File: src/rtl/cpu_pkg.sv
// Shared definitions for the MIPS core pipeline: control-bundle layout,
// register-destination encodings and the NOP bundle.
package cpu_pkg;

    localparam int CTRL_W = 14;

    // Control bundle field positions, MSB first.
    localparam int CTRL_BRANCH      = 13;
    localparam int CTRL_REGWRITE    = 12;
    localparam int CTRL_REGDST_HI   = 11;
    localparam int CTRL_REGDST_LO   = 10;
    localparam int CTRL_MEMREAD     = 9;
    localparam int CTRL_MEMWRITE    = 8;
    localparam int CTRL_MEMTOREG_HI = 7;
    localparam int CTRL_MEMTOREG_LO = 6;
    localparam int CTRL_ALUSRC1     = 5;
    localparam int CTRL_ALUSRC2     = 4;
    localparam int CTRL_ALUOP_HI    = 3;
    localparam int CTRL_ALUOP_LO    = 0;

    localparam logic [1:0] REGDST_RT   = 2'b00;
    localparam logic [1:0] REGDST_RD   = 2'b01;
    localparam logic [1:0] REGDST_LINK = 2'b10;
    localparam logic [1:0] REGDST_ZERO = 2'b11;

    localparam int LINK_REG = 31;

    localparam logic [CTRL_W-1:0] CTRL_NOP = '0;

    function automatic logic [1:0] ctrl_regdst(input logic [CTRL_W-1:0] c);
        return c[CTRL_REGDST_HI:CTRL_REGDST_LO];
    endfunction

endpackage

File: src/rtl/id_ex_stage_hazard_detect.sv
// Combinational load-use hazard detector: compares the ID instruction's
// source registers against a load currently sitting in EX.
module hazard_detect
    import cpu_pkg::*;
#(
    parameter int RAW = 5
) (
    input  logic              i_ex_valid,
    input  logic [CTRL_W-1:0] i_ex_ctrl,
    input  logic [RAW-1:0]    i_ex_rt,
    input  logic              i_id_valid,
    input  logic [CTRL_W-1:0] i_id_ctrl,
    input  logic [RAW-1:0]    i_id_rs,
    input  logic [RAW-1:0]    i_id_rt,
    input  logic              i_ex_flush,
    output logic              o_load_use_stall
);

    logic w_uses_rs;
    logic w_uses_rt;
    logic w_ex_is_load;
    logic w_rs_hit;
    logic w_rt_hit;

    assign w_uses_rs = ~i_id_ctrl[CTRL_ALUSRC1];
    // Stores read rt as the data to write even when the ALU takes the immediate.
    assign w_uses_rt = ~i_id_ctrl[CTRL_ALUSRC2] | i_id_ctrl[CTRL_MEMWRITE];

    assign w_ex_is_load = i_ex_valid & i_ex_ctrl[CTRL_MEMREAD] & (i_ex_rt != '0);
    assign w_rs_hit     = w_uses_rs & (i_id_rs == i_ex_rt);
    assign w_rt_hit     = w_uses_rt & (i_id_rt == i_ex_rt);

    assign o_load_use_stall = w_ex_is_load & i_id_valid & (w_rs_hit | w_rt_hit) & ~i_ex_flush;

endmodule

File: src/rtl/id_ex_stage.sv
// ID/EX pipeline register of the 5-stage MIPS core with load-use bubble
// insertion, flush handling and a saturating stall-event counter.
module id_ex_stage
    import cpu_pkg::*;
#(
    parameter int DW    = 32,
    parameter int RAW   = 5,
    parameter int CNT_W = 16
) (
    input  logic              clk,
    input  logic              reset,
    input  logic              id_valid,
    input  logic [CTRL_W-1:0] id_ctrl,
    input  logic [DW-1:0]     id_pc_plus4,
    input  logic [DW-1:0]     id_rs_data,
    input  logic [DW-1:0]     id_rt_data,
    input  logic [DW-1:0]     id_imm,
    input  logic [4:0]        id_shamt,
    input  logic [RAW-1:0]    id_rs,
    input  logic [RAW-1:0]    id_rt,
    input  logic [RAW-1:0]    id_rd,
    input  logic [5:0]        id_funct,
    input  logic              ex_flush,
    output logic              load_use_stall,
    output logic              ex_valid,
    output logic [CTRL_W-1:0] ex_ctrl,
    output logic [DW-1:0]     ex_pc_plus4,
    output logic [DW-1:0]     ex_rs_data,
    output logic [DW-1:0]     ex_rt_data,
    output logic [DW-1:0]     ex_imm,
    output logic [4:0]        ex_shamt,
    output logic [RAW-1:0]    ex_rs,
    output logic [RAW-1:0]    ex_rt,
    output logic [RAW-1:0]    ex_dst,
    output logic [5:0]        ex_funct,
    output logic [CNT_W-1:0]  stall_count
);

    logic              r_valid;
    logic [CTRL_W-1:0] r_ctrl;
    logic [DW-1:0]     r_pc_plus4;
    logic [DW-1:0]     r_rs_data;
    logic [DW-1:0]     r_rt_data;
    logic [DW-1:0]     r_imm;
    logic [4:0]        r_shamt;
    logic [RAW-1:0]    r_rs;
    logic [RAW-1:0]    r_rt;
    logic [RAW-1:0]    r_dst;
    logic [5:0]        r_funct;
    logic [CNT_W-1:0]  r_stall_count;

    logic              w_stall;
    logic              w_kill;
    logic [RAW-1:0]    w_dst;

    hazard_detect #(
        .RAW (RAW)
    ) u_hazard_detect (
        .i_ex_valid       (r_valid),
        .i_ex_ctrl        (r_ctrl),
        .i_ex_rt          (r_rt),
        .i_id_valid       (id_valid),
        .i_id_ctrl        (id_ctrl),
        .i_id_rs          (id_rs),
        .i_id_rt          (id_rt),
        .i_ex_flush       (ex_flush),
        .o_load_use_stall (w_stall)
    );

    // Flush and load-use bubble both turn the next EX slot into a NOP.
    assign w_kill = ex_flush | w_stall;

    always_comb begin
        w_dst = '0;
        case (ctrl_regdst(id_ctrl))
            REGDST_RT:   w_dst = id_rt;
            REGDST_RD:   w_dst = id_rd;
            REGDST_LINK: w_dst = RAW'(LINK_REG);
            default:     w_dst = '0;
        endcase
        if (!id_ctrl[CTRL_REGWRITE]) begin
            w_dst = '0;
        end
    end

    always_ff @(posedge clk or posedge reset) begin
        if (reset) begin
            r_valid    <= 1'b0;
            r_ctrl     <= CTRL_NOP;
            r_pc_plus4 <= '0;
            r_rs_data  <= '0;
            r_rt_data  <= '0;
            r_imm      <= '0;
            r_shamt    <= '0;
            r_rs       <= '0;
            r_rt       <= '0;
            r_dst      <= '0;
            r_funct    <= '0;
        end else if (w_kill) begin
            r_valid    <= 1'b0;
            r_ctrl     <= CTRL_NOP;
            r_pc_plus4 <= '0;
            r_rs_data  <= '0;
            r_rt_data  <= '0;
            r_imm      <= '0;
            r_shamt    <= '0;
            r_rs       <= '0;
            r_rt       <= '0;
            r_dst      <= '0;
            r_funct    <= '0;
        end else begin
            r_valid    <= id_valid;
            r_ctrl     <= id_valid ? id_ctrl : CTRL_NOP;
            r_pc_plus4 <= id_pc_plus4;
            r_rs_data  <= id_rs_data;
            r_rt_data  <= id_rt_data;
            r_imm      <= id_imm;
            r_shamt    <= id_shamt;
            r_rs       <= id_rs;
            r_rt       <= id_rt;
            r_dst      <= id_valid ? w_dst : '0;
            r_funct    <= id_funct;
        end
    end

    always_ff @(posedge clk or posedge reset) begin
        if (reset) begin
            r_stall_count <= '0;
        end else if (w_stall && (r_stall_count != {CNT_W{1'b1}})) begin
            r_stall_count <= r_stall_count + 1'b1;
        end
    end

    assign load_use_stall = w_stall;
    assign ex_valid       = r_valid;
    assign ex_ctrl        = r_ctrl;
    assign ex_pc_plus4    = r_pc_plus4;
    assign ex_rs_data     = r_rs_data;
    assign ex_rt_data     = r_rt_data;
    assign ex_imm         = r_imm;
    assign ex_shamt       = r_shamt;
    assign ex_rs          = r_rs;
    assign ex_rt          = r_rt;
    assign ex_dst         = r_dst;
    assign ex_funct       = r_funct;
    assign stall_count    = r_stall_count;

endmodule

File: config.mk
export PLATFORM = ihp-sg13g2
export DESIGN_NAME = id_ex_stage
export DESIGN_NICKNAME = d
export VERILOG_FILES = /design/src/rtl/cpu_pkg.sv /design/src/rtl/id_ex_stage_hazard_detect.sv /design/src/rtl/id_ex_stage.sv
export SDC_FILE = /design/constraint.sdc
export NUM_CORES = 1
export LEC_CHECK = 0
export BUFFER_PORTS_ARGS = -buffer_cell sg13g2_buf_4
export CORE_ASPECT_RATIO = 1.25
export CORE_MARGIN = 30
export CORE_UTILIZATION = 42
export CTS_BUF_LIST = sg13g2_buf_4 sg13g2_buf_8 sg13g2_buf_16
export DETAILED_ROUTE_END_ITERATION = 12
export PLACE_DENSITY = 0.89
export SKIP_CTS_REPAIR_TIMING = 1
export SYNTH_ARGS = -nofsm -noshare
export SYNTH_HDL_FRONTEND = slang
export SYNTH_HIERARCHICAL = 1
export SYNTH_SLANG_ARGS = --single-unit
File: constraint.sdc
create_clock -name clk -period 3.5 [get_ports clk]
set_input_delay 0.175 -clock clk [delete_from_list [all_inputs] [get_ports clk]]
set_output_delay 0.175 -clock clk [all_outputs]
set_load 0.005 [all_outputs]
# After elaboration in Yosys (flattened, before gate mapping)
# Cells that the tools add are included.
# word_totals
regBits,185
latchBits,0
ramBits,0
romBits,0
input_bits,172
output_inout_bits,186
elab_cells,49
memories,0
# op_classes
n_addsub,1
multipliers,0
div_mod_pow,0
order_cmp,0
n_eq_ne,5
n_shift,0
mux,15
bitwise_logic,13
n_reduce_logical,3
# ops
op,n
$mux W32,4
$mux W5,6
$mux W14,2
$add A16 B1 Y16 const B,1
$ne A16 B16 Y1 const B,1
$pmux W5 S3,1
$eq A5 B5 Y1,2
$and A1 B1 Y1,7
$mux W6,1
$reduce_bool A5 Y1,1
$not A1 Y1,3
$or A1 B1 Y1,3
$eq A2 B1 Y1 const B,1
$eq A2 B2 Y1 const B,1
$logic_not A2 Y1,1
$logic_and A1 B1 Y1,1
$mux W1,1

# Logic depth before layout (Yosys ltp)
# Gate-level depths: netlist of run 1.
# depth
word_depth,8
depth_mapped,10
ltp_nobuf,8

# Modules after synthesis
# The synthesis of run 1 kept the hierarchy.
# by_module_without_submodules
module,instances,cells_each,area_each_um2,seq_area_each_um2
id_ex_stage,1,448,11463.4,9062.9
hazard_detect,1,22,263.1,0.0

# Worst setup path after synthesis of run 1
# No wires, ideal clock.
# synth_path
path_type,reg2reg
start,"reg r_rt[2], in the netlist ex_rt[2]"
end,"reg r_stall_count[12], in the netlist stall_count[12]"
setup_ps,122
arrival_ps,1571
required_ps,3378
path_slack_ps,1807
stages_incl_launch_ff,10
n_path_buf,1
synth_period_minus_slack_ps,1693
cell_sequence,dfrbpq_1 xor2_1 nor4_2 nand3b_1 a221oi_1 and2_1 buf_4 nand4_1 nor3_1 mux2_1
# synth_between
elab_chain_len,6
word_cells_on_any_way,11
cone_classes,eq/ne: 2; bitwise: 7; reduce/logical: 2
# synth_rtl
item,line_no,text
from (decl),id_ex_stage.sv:47,logic [RAW-1:0] r_rt;
from (signal assigned),id_ex_stage.sv:120,r_rt <= id_rt;
"$eq A5 B5 Y1, or another cell as far along",id_ex_stage_hazard_detect.sv:30,assign w_rs_hit = w_uses_rs & (i_id_rs == i_ex_rt);
"$and A1 B1 Y1, on equally long branches","id_ex_stage_hazard_detect.sv:30, id_ex_stage_hazard_detect.sv:29, id_ex_stage_hazard_detect.sv:31",
$or A1 B1 Y1 or $and A1 B1 Y1 (tied branches),id_ex_stage_hazard_detect.sv:33,assign o_load_use_stall = w_ex_is_load & i_id_valid & (w_rs_hit | w_rt_hit) & ~i_ex_flush;
$and A1 B1 Y1 * (2 in a row),id_ex_stage_hazard_detect.sv:33,
net load_use_stall,id_ex_stage.sv:24,"output logic load_use_stall,"
$logic_and A1 B1 Y1 *,id_ex_stage.sv:129,end else if (w_stall && (r_stall_count != {CNT_W{1'b1}})) begin
to (signal assigned),id_ex_stage.sv:130,r_stall_count <= r_stall_count + 1'b1;
to (decl),id_ex_stage.sv:50,logic [CNT_W-1:0] r_stall_count;
# The timed path passes the listed nets; every way through them passes the cells marked *.
# A chain may end at the register's enable or synchronous reset.

# Worst setup path after layout of run 1
# layout_path
start,in id_rs[3]
end,"reg r_imm[20], in the netlist ex_imm[20]"
# layout_between
elab_chain_len,7
# layout_rtl
item,line_no,text
from (decl),id_ex_stage.sv:19,"input logic [RAW-1:0] id_rs,"
$eq A5 B5 Y1,id_ex_stage_hazard_detect.sv:30,
$and A1 B1 Y1,id_ex_stage_hazard_detect.sv:30,
$or A1 B1 Y1,id_ex_stage_hazard_detect.sv:33,
$and A1 B1 Y1 (2 in a row),id_ex_stage_hazard_detect.sv:33,
$or A1 B1 Y1,id_ex_stage.sv:71,assign w_kill = ex_flush | w_stall;
$mux W32,id_ex_stage.sv:99,end else if (w_kill) begin
to (signal assigned),id_ex_stage.sv:117,r_imm <= id_imm;
to (decl),id_ex_stage.sv:44,logic [DW-1:0] r_imm;
# No other way between the ends.

==> results of run 1 <==
-- where the power goes --
group / switching, mW / internal [mW] / total [mW]
logic: 0.172 / 0.317 / 0.489
registers: 0.0273 / 2.95 / 2.97
clock network: 0.695 / 1.36 / 2.06
-- critical path, stage by stage --
cell and delay (ns):
dlygate4sd3_1 0.39, buf_4 0.10, xor2_1 0.11, nor4_2 0.17
nand3b_1 0.11, a221oi_1 0.38, nor2_1 0.25, buf_4 0.16
buf_1 0.14, buf_1 0.14, buf_1 0.13, buf_1 0.13
buf_1 0.15, and2_1 0.11
-- metrics by stage --
| step | cells | hold slack (ns) | cell area (µm²) |
|---|---|---|---|
| final | 1082 | 0.0555 | 21400 |
| after global routing | 1082 | 0.0324 | 21400 |
| after CTS | 915 | -0.0724 | 18700 |
| after detailed placement | 859 | 0.306 | 17100 |
| after global placement | 859 | 0.307 | 17100 |
| after floorplan | 470 | 0.262 | 11700 |
-- sequential cells by signal, indices dropped and copies added, names as in the netlist --
| register | cells |
|---|---|
| ex_imm | 32 |
| ex_rt_data | 32 |
| ex_dst | 5 |
| ex_funct | 6 |
| ex_ctrl | 14 |
| ex_pc_plus4 | 32 |
| ex_valid | 1 |
| ex_shamt | 5 |
| ex_rt | 5 |
| ex_rs_data | 32 |
| stall_count | 16 |
| ex_rs | 5 |
-- logic make-up (layout without fill, tap and decap cells) --
logic type / count (synthesis) / after routing / share of synthesized area
flip-flops: 185 / 185 / 0.773
AO/OA/AOI/OAI: 22 / 22 / 0.0190
AND/OR/NAND/NOR: 213 / 213 / 0.166
buffers and inverters: 32 / 644 / 0.0186
XOR/XNOR: 13 / 13 / 0.0161
multiplexers: 5 / 5 / 0.00774
-- layout by cell type, fill, tap and decap left out, drive strengths merged, types with 3 or more instances in the layout --
master / synthesis / routed
dfrbpq: 185 / 185
a21oi: 11 / 11
xnor2: 6 / 6
o21ai: 6 / 6
nand4: 8 / 8
a221oi: 3 / 3
mux2: 5 / 5
inv: 12 / 19
and2: 167 / 167
nor2: 9 / 9
dlygate4sd3: 0 / 167
nand2: 13 / 13
xor2: 7 / 7
nor3: 4 / 4
buf: 20 / 458
-- area by class of cell --
cell class                 count  area, µm²  area share
sequential                   185       9060       0.423
multi-input combinational    253       2450       0.114
timing repair buffer         576       8290       0.387
clock inverter                 7       38.1     0.00178
clock buffer                  49       1500      0.0702
inverter                      12       67.1     0.00314
-- metal layers --
layer | wire [µm] | share of wire | track usage
Metal5 | 0 | 0 | 0
Metal4 | 2070 | 0.046 | 0.000756
Metal3 | 17000 | 0.38 | 0.136
Metal2 | 26100 | 0.58 | 0.240
-- worst max-delay path by stage --
stage | startpoint | endpoint | slack, ns | depth (start not counted)
after floorplan | reset | ex_ctrl[0]$_DFF_PP0_ | 1.52 | 1
after global placement | id_rs[3] | ex_imm[14]$_DFF_PP0_ | 1.32 | 13
after detailed placement | id_rs[3] | ex_imm[22]$_DFF_PP0_ | 1.20 | 13
after CTS | ex_rt[2]$_DFF_PP0_ | ex_imm[14]$_DFF_PP0_ | 1.21 | 12
after global routing | ex_rt[2]$_DFF_PP0_ | ex_imm[20]$_DFF_PP0_ | 0.97 | 12
final | id_rs[3] | ex_imm[20]$_DFF_PP0_ | 1.12 | 14
-- cells in the mapped netlist --
cell / number / area [µm²]
dfrbpq_1: 185 / 9060
a221oi_1: 3 / 43.5
nand3_1: 2 / 18.1
a21oi_1: 11 / 99.8
nor4_2: 1 / 21.8
nand2b_1: 1 / 9.07
nor2b_1: 2 / 18.1
buf_4: 1 / 14.5
and2_1: 167 / 1520
nand4_1: 8 / 87.1
and3_1: 1 / 12.7
buf_1: 19 / 138
xnor2_1: 6 / 87.1
or4_1: 1 / 14.5
nor4_1: 1 / 10.9
nand3b_1: 1 / 12.7
nor2_1: 9 / 65.3
xor2_1: 7 / 102
nand2_1: 13 / 94.3
and3_2: 1 / 12.7
inv_1: 12 / 65.3
o21ai_1: 6 / 54.4
and4_1: 1 / 14.5
a21o_1: 2 / 25.4
nor3_1: 4 / 36.3
mux2_1: 5 / 90.7
==> key figures, run 1 <==
Global routing
  • First-pass GRT wire length: 49,700 µm
  • Pin count of the biggest net entering global routing: 17
  • Antenna violations before repair: 0
  • Vias in the first global route: 5,124
  • Grt total ovfl: 0
  • Total GRT Usage: 0.0914

Route
  • Final ANT Viol Nets: 0
  • Drt drc: 0
  • Initial detailed-routing violation count: 523
  • DR pass1 iterations: 4
  • Wire length per cell: ~42 µm
  • Routed WL: 45,300 µm
  • Vias: between 6k and 7k
  • Vias per cell: ~6

Status
  • Status: complete, but fails checks
  • Failing checks: fanout limit

STA
  • Worst Tran Pin Value: 0.413 ns
  • Final Hold Viols: 0
  • Final worst slack: between 1 and 1.5 ns
  • Slew HR: 0.835
  • Final count of negative-setup-slack endpoints: 0
  • Max-slew violations: 0
  • FMAX: roughly 0.42 GHz
  • Crit path time final: roughly 2.4 ns
  • Setup TNS Final: 0 ns
  • Fin crit share: 0.679
  • Clock skew: about 0.0077 ns
  • Max-fanout violation count: 1
  • RSZ-0062 raised after global routing: no

Worst setup path
  • CP Launch Type: primary input
  • Worst Path Required: around 3.8 ns
  • Setup crit end kind: flip-flop
  • Worst Setup Path Type: in2reg
  • Critical Path Fanout Max: 8
  • Reg2reg setup slack: 1.16 ns
  • Worst reg2reg path startpoint: ex_rt[2]$_DFF_PP0_
  • Reg-to-reg endpoint: ex_imm[20]$_DFF_PP0_
  • R2R cell count: 12
  • CP Data Arrival Time: ~2.6 ns

Floorplan
  • Core ar.: 27,600 µm²
  • DIE WIDTH: ~210 µm
  • Initial core utilization: 0.425
  • Die Ht: around 250 µm
  • Tap Count: 0
  • Die ar.: 51,700 µm²
  • Rows: just under 50
  • IO Pins: 358

Finish
  • Layout Area Growth over Synthesis: 82.6%
  • Fillers: slightly below 900
  • Final #Nets: 1,249
  • Fin util: 0.777
  • Ant diodes: 0
  • Layout cell share with drive strength beyond 1: 0.379

Synth
  • Register area share after synthesis: 0.773
  • Post-synthesis register bit count: 185
  • Syn nets: roughly 640
  • Ys Warns: 4
  • Cell count after synthesis: 470
  • Post-synth cell types: 26
  • Cell Area, Synth: 11,700 µm²
  • Post-synthesis area per instance: around 25 µm²

Place
  • Post-DP HPWL: 30,100 µm
  • PortBufs: about 360
  • Routability cong.: about 0.63
  • Place WS: 1.20 ns

Power
  • Power Dens Cells: 258 nW/µm²
  • Max rail drop VDD: 3290 µV
  • Leakage power: roughly 670 nW
  • PnR Total Power: 5.52 mW

Clock tree
  • Clock Latency Late Sink: 0.37 ns
  • Clock Tree Root: buf_8
  • CTS buffer count: 49
  • Reg clk slew, reported paths: 0.03 ns
  • CTS Buffer Depth: 3
  • CTS tree: done
  • H-tree levels: 5
  • CTS sink count: 185

Job
  • Max cap viols: 0

Worst hold path
  • Hold_sp: id_ctrl[12]
  • HP Class: in2reg
  • Worst Hold End: ex_ctrl[12]$_DFF_PP0_
  • Hold path cells: 3
No activity file was read; power rests on OpenSTA's default activity.
==> run 2: changes to the inputs <==
--- a/config.mk
+++ b/config.mk
@@ -8,10 +8,10 @@
 export BUFFER_PORTS_ARGS = -buffer_cell sg13g2_buf_4
 export CORE_ASPECT_RATIO = 1.25
 export CORE_MARGIN = 30
-export CORE_UTILIZATION = 42
+export CORE_UTILIZATION = 46
 export CTS_BUF_LIST = sg13g2_buf_4 sg13g2_buf_8 sg13g2_buf_16
 export DETAILED_ROUTE_END_ITERATION = 12
-export PLACE_DENSITY = 0.89
+export PLACE_DENSITY = 0.92
 export SKIP_CTS_REPAIR_TIMING = 1
 export SYNTH_ARGS = -nofsm -noshare
 export SYNTH_HDL_FRONTEND = slang
==> constraint.sdc (replaced) <==
create_clock -name clk -period 2.5 [get_ports clk]
set_input_delay 0.125 -clock clk [delete_from_list [all_inputs] [get_ports clk]]
set_output_delay 0.125 -clock clk [all_outputs]
set_load 0.005 [all_outputs]
==> run 2 against run 1 <==
  * The flow still finishes with violations (fanout limit)
  * Critical endpoint is now ex_dst[3]$_DFF_PP0_
  * Worst setup slack got worse by 0.96 ns
  * Sequential power grew 40%
  * Via count up 3.1%
  * Critical path depth down 4
  * Clock skew increased by 0.0011 ns
  * Clock-buffer cell count stayed put
  * Largest cell class unchanged
  * Routed wire length rose by 8.3%
  * Critical path type is now reg2reg
==> key figures, run 2 (synthesis results as in run 1) <==
Finish
  • Commonest cells after routing, fill and taps aside: buf_4, dfrbpq_1, dlygate4sd3_1, and2_1, buf_1
  • Layout Area Growth over Synthesis: 83.4%
  • Fin util: 0.849 (+0.0725)
  • Layout cell share with drive strength beyond 1: 0.375 (-0.00404)
  • Most common cell after layout, fill and taps aside: buf_4
  • Layout Cells excl Fill: 1,092 (+0.92%)
  • Fillers: 668 (-25%)
  • Final #Nets: 1,258 (+0.72%)

Route
  • Wire length per cell: 44.9 µm (+7.3%)
  • Wire length on Metal4: 3100 µm (+50%)
  • Routed WL: 49,000 µm (+8.3%)
  • Vias per cell: 5.95 (+2.1%)
  • Initial detailed-routing violation count: 579 (+11%)
  • Routed Metal3 length: 18,300 µm (+7.5%)
  • Vias: 6,500 (+3.1%)
  • Final ANT Viol Nets: 0 (unchanged)
  • Drt drc: 0 (unchanged)
  • DR pass1 iterations: 5 (+1)
  • DRT Metal2 WL: 27,600 µm (+5.6%)

Clock tree
  • H-tree levels: 5 (unchanged)
  • Reg clk slew, reported paths: 0.03 ns (about the same)
  • CTS Buffer Depth: 3 (unchanged)
  • Clock Latency Late Sink: 0.37 ns (about the same)
  • CTS sink count: 185 (unchanged)
  • CTS buffer count: 49 (unchanged)
  • Clock Tree Root: buf_8
  • CTS tree: done

Worst setup path
  • R2R cell count: 10 (-2)
  • Reg-to-reg endpoint: ex_dst[3]$_DFF_PP0_
  • Setup crit end kind: flip-flop
  • Worst Setup Path Type: reg2reg
  • CP Launch Type: flip-flop
  • Worst Path Required: 2.75 ns (-1.00 ns)
  • Critical Path Fanout Max: 8 (unchanged)
  • Worst reg2reg path startpoint: ex_rt[2]$_DFF_PP0_
  • Reg2reg setup slack: 0.16 ns (-1.00 ns)
  • CP Data Arrival Time: 2.58 ns (-0.05 ns)

Power
  • Leakage power: 532 nW (-20%)
  • Max rail drop VDD: 6900 µV (+110%)
  • Power Dens Cells: 363 nW/µm² (+41%)

Status
  • Failing checks: fanout limit
  • Status: complete, but fails checks

STA
  • Max-slew violations: 0 (unchanged)
  • Fin crit share: 0.934
  • WHS: 0.0354 ns (-0.0201 ns)
  • Final Hold Viols: 0 (unchanged)
  • Worst Tran Pin Value: 0.408 ns (-0.00511 ns)
  • Final count of negative-setup-slack endpoints: 0 (unchanged)
  • Slew HR: 0.837 (+0.00204)
  • Clock skew: 0.00878 ns (+0.00112 ns)
  • FMAX: roughly 0.43 GHz
  • Max-fanout violation count: 1 (unchanged)
  • Crit path time final: approximately 2.3 ns

Floorplan
  • Die Ht: 239 µm (-3.4%)
  • Tap Count: 0 (unchanged)
  • Die ar.: 48,400 µm² (-6.4%)
  • DIE WIDTH: 203 µm (-3.2%)
  • Initial core utilization: 0.463 (+0.0375)
  • IO Pins: 358 (unchanged)
  • Rows: 47 (-4.1%)
  • Core ar.: 25,300 µm² (-8.1%)

Global routing
  • Antenna violations before repair: 1 (+1)
  • Pin count of the biggest net entering global routing: 17 (unchanged)
  • Grt total ovfl: 0 (unchanged)
  • First-pass GRT wire length: 51,000 µm (+2.8%)
  • Total GRT Usage: 0.100 (+0.00880)
  • Vias in the first global route: 5,144 (+0.39%)

Place
  • Routability cong.: 0.620 (-1.3%)
  • Placed cell count: 864 (+0.58%)
  • Post-DP HPWL: 30,200 µm (+0.31%)
  • PortBufs: 357 (unchanged)

Job
  • Max cap viols: 0 (unchanged)

Worst hold path
  • Worst Hold End: ex_ctrl[5]$_DFF_PP0_
  • Hold path cells: 3 (unchanged)
  • HP Class: in2reg
  • Hold_sp: id_valid
==> run 2: cell types whose count changed in the layout (fill, tap and decap cells not counted) <==
cell and delta:
dlygate4sd3_1 +4, antennanp +1, buf_4 -1, buf_1 +6
==> run 2: final cells by class <==
type	count	area [µm²]	share of cell area
diodes	1	5.44	0.000253
inverters	12	67.1	0.00312
multi-input cells	253	2450	0.114
repair buffers	585	8390	0.390
clock buffers	49	1500	0.0699
clock inverters	7	38.1	0.00177
flip-flops and latches	185	9060	0.421
==> run 2: through the flow <==
step	TNS [ns]	setup WS [ns]	area [µm²]	power [mW]
after floorplan	0	0.571	11700	4.30
after global placement	0	0.570	17200	4.66
after detailed placement	0	0.532	17200	4.67
after CTS	0	0.478	18700	7.51
after global routing	-0.00411	-0.00411	21500	7.97
final	0	0.164	21500	7.81
==> run 2: worst max-delay path, cell delays in order, from the launching register on <==
cell and delay (ns):
dfrbpq_1 0.21, xor2_1 0.13, nor4_2 0.15, nand3b_1 0.12
a221oi_1 0.38, nor2_1 0.31, and2_1 0.17, buf_1 0.14
nand2_1 0.15, a21oi_1 0.06, dlygate4sd3_1 0.39
==> run 2: power breakdown <==
| group | internal [mW] | total (mW) | switching [mW] |
|---|---|---|---|
| clock network | 1.91 | 2.95 | 1.04 |
| registers | 4.12 | 4.17 | 0.0438 |
| logic | 0.447 | 0.700 | 0.252 |
| total | 6.48 | 7.81 | 1.33 |
==> run 2: layer usage <==
metal / vias to the layer above / share of wire / track usage
Metal5: - / 0.000061 / 0
Metal4: 2 / 0.063 / 0.00153
Metal2: 3277 / 0.56 / 0.271
Metal1: 2894 / - / -
Metal3: 327 / 0.37 / 0.143
==> run 2: how the worst max path moves through the flow <==
stage | start | endpoint | slack (ns)
after floorplan | reset | ex_ctrl[0]$_DFF_PP0_ | 0.57
after global placement | ex_rt[2]$_DFF_PP0_ | stall_count[12]$_DFFE_PP0P_ | 0.57
after global routing | ex_rt[2]$_DFF_PP0_ | ex_dst[3]$_DFF_PP0_ | -0.004
after detailed placement | ex_rt[3]$_DFF_PP0_ | ex_funct[5]$_DFF_PP0_ | 0.53
after CTS | ex_rt[2]$_DFF_PP0_ | ex_pc_plus4[15]$_DFF_PP0_ | 0.48
final | ex_rt[2]$_DFF_PP0_ | ex_dst[3]$_DFF_PP0_ | 0.16
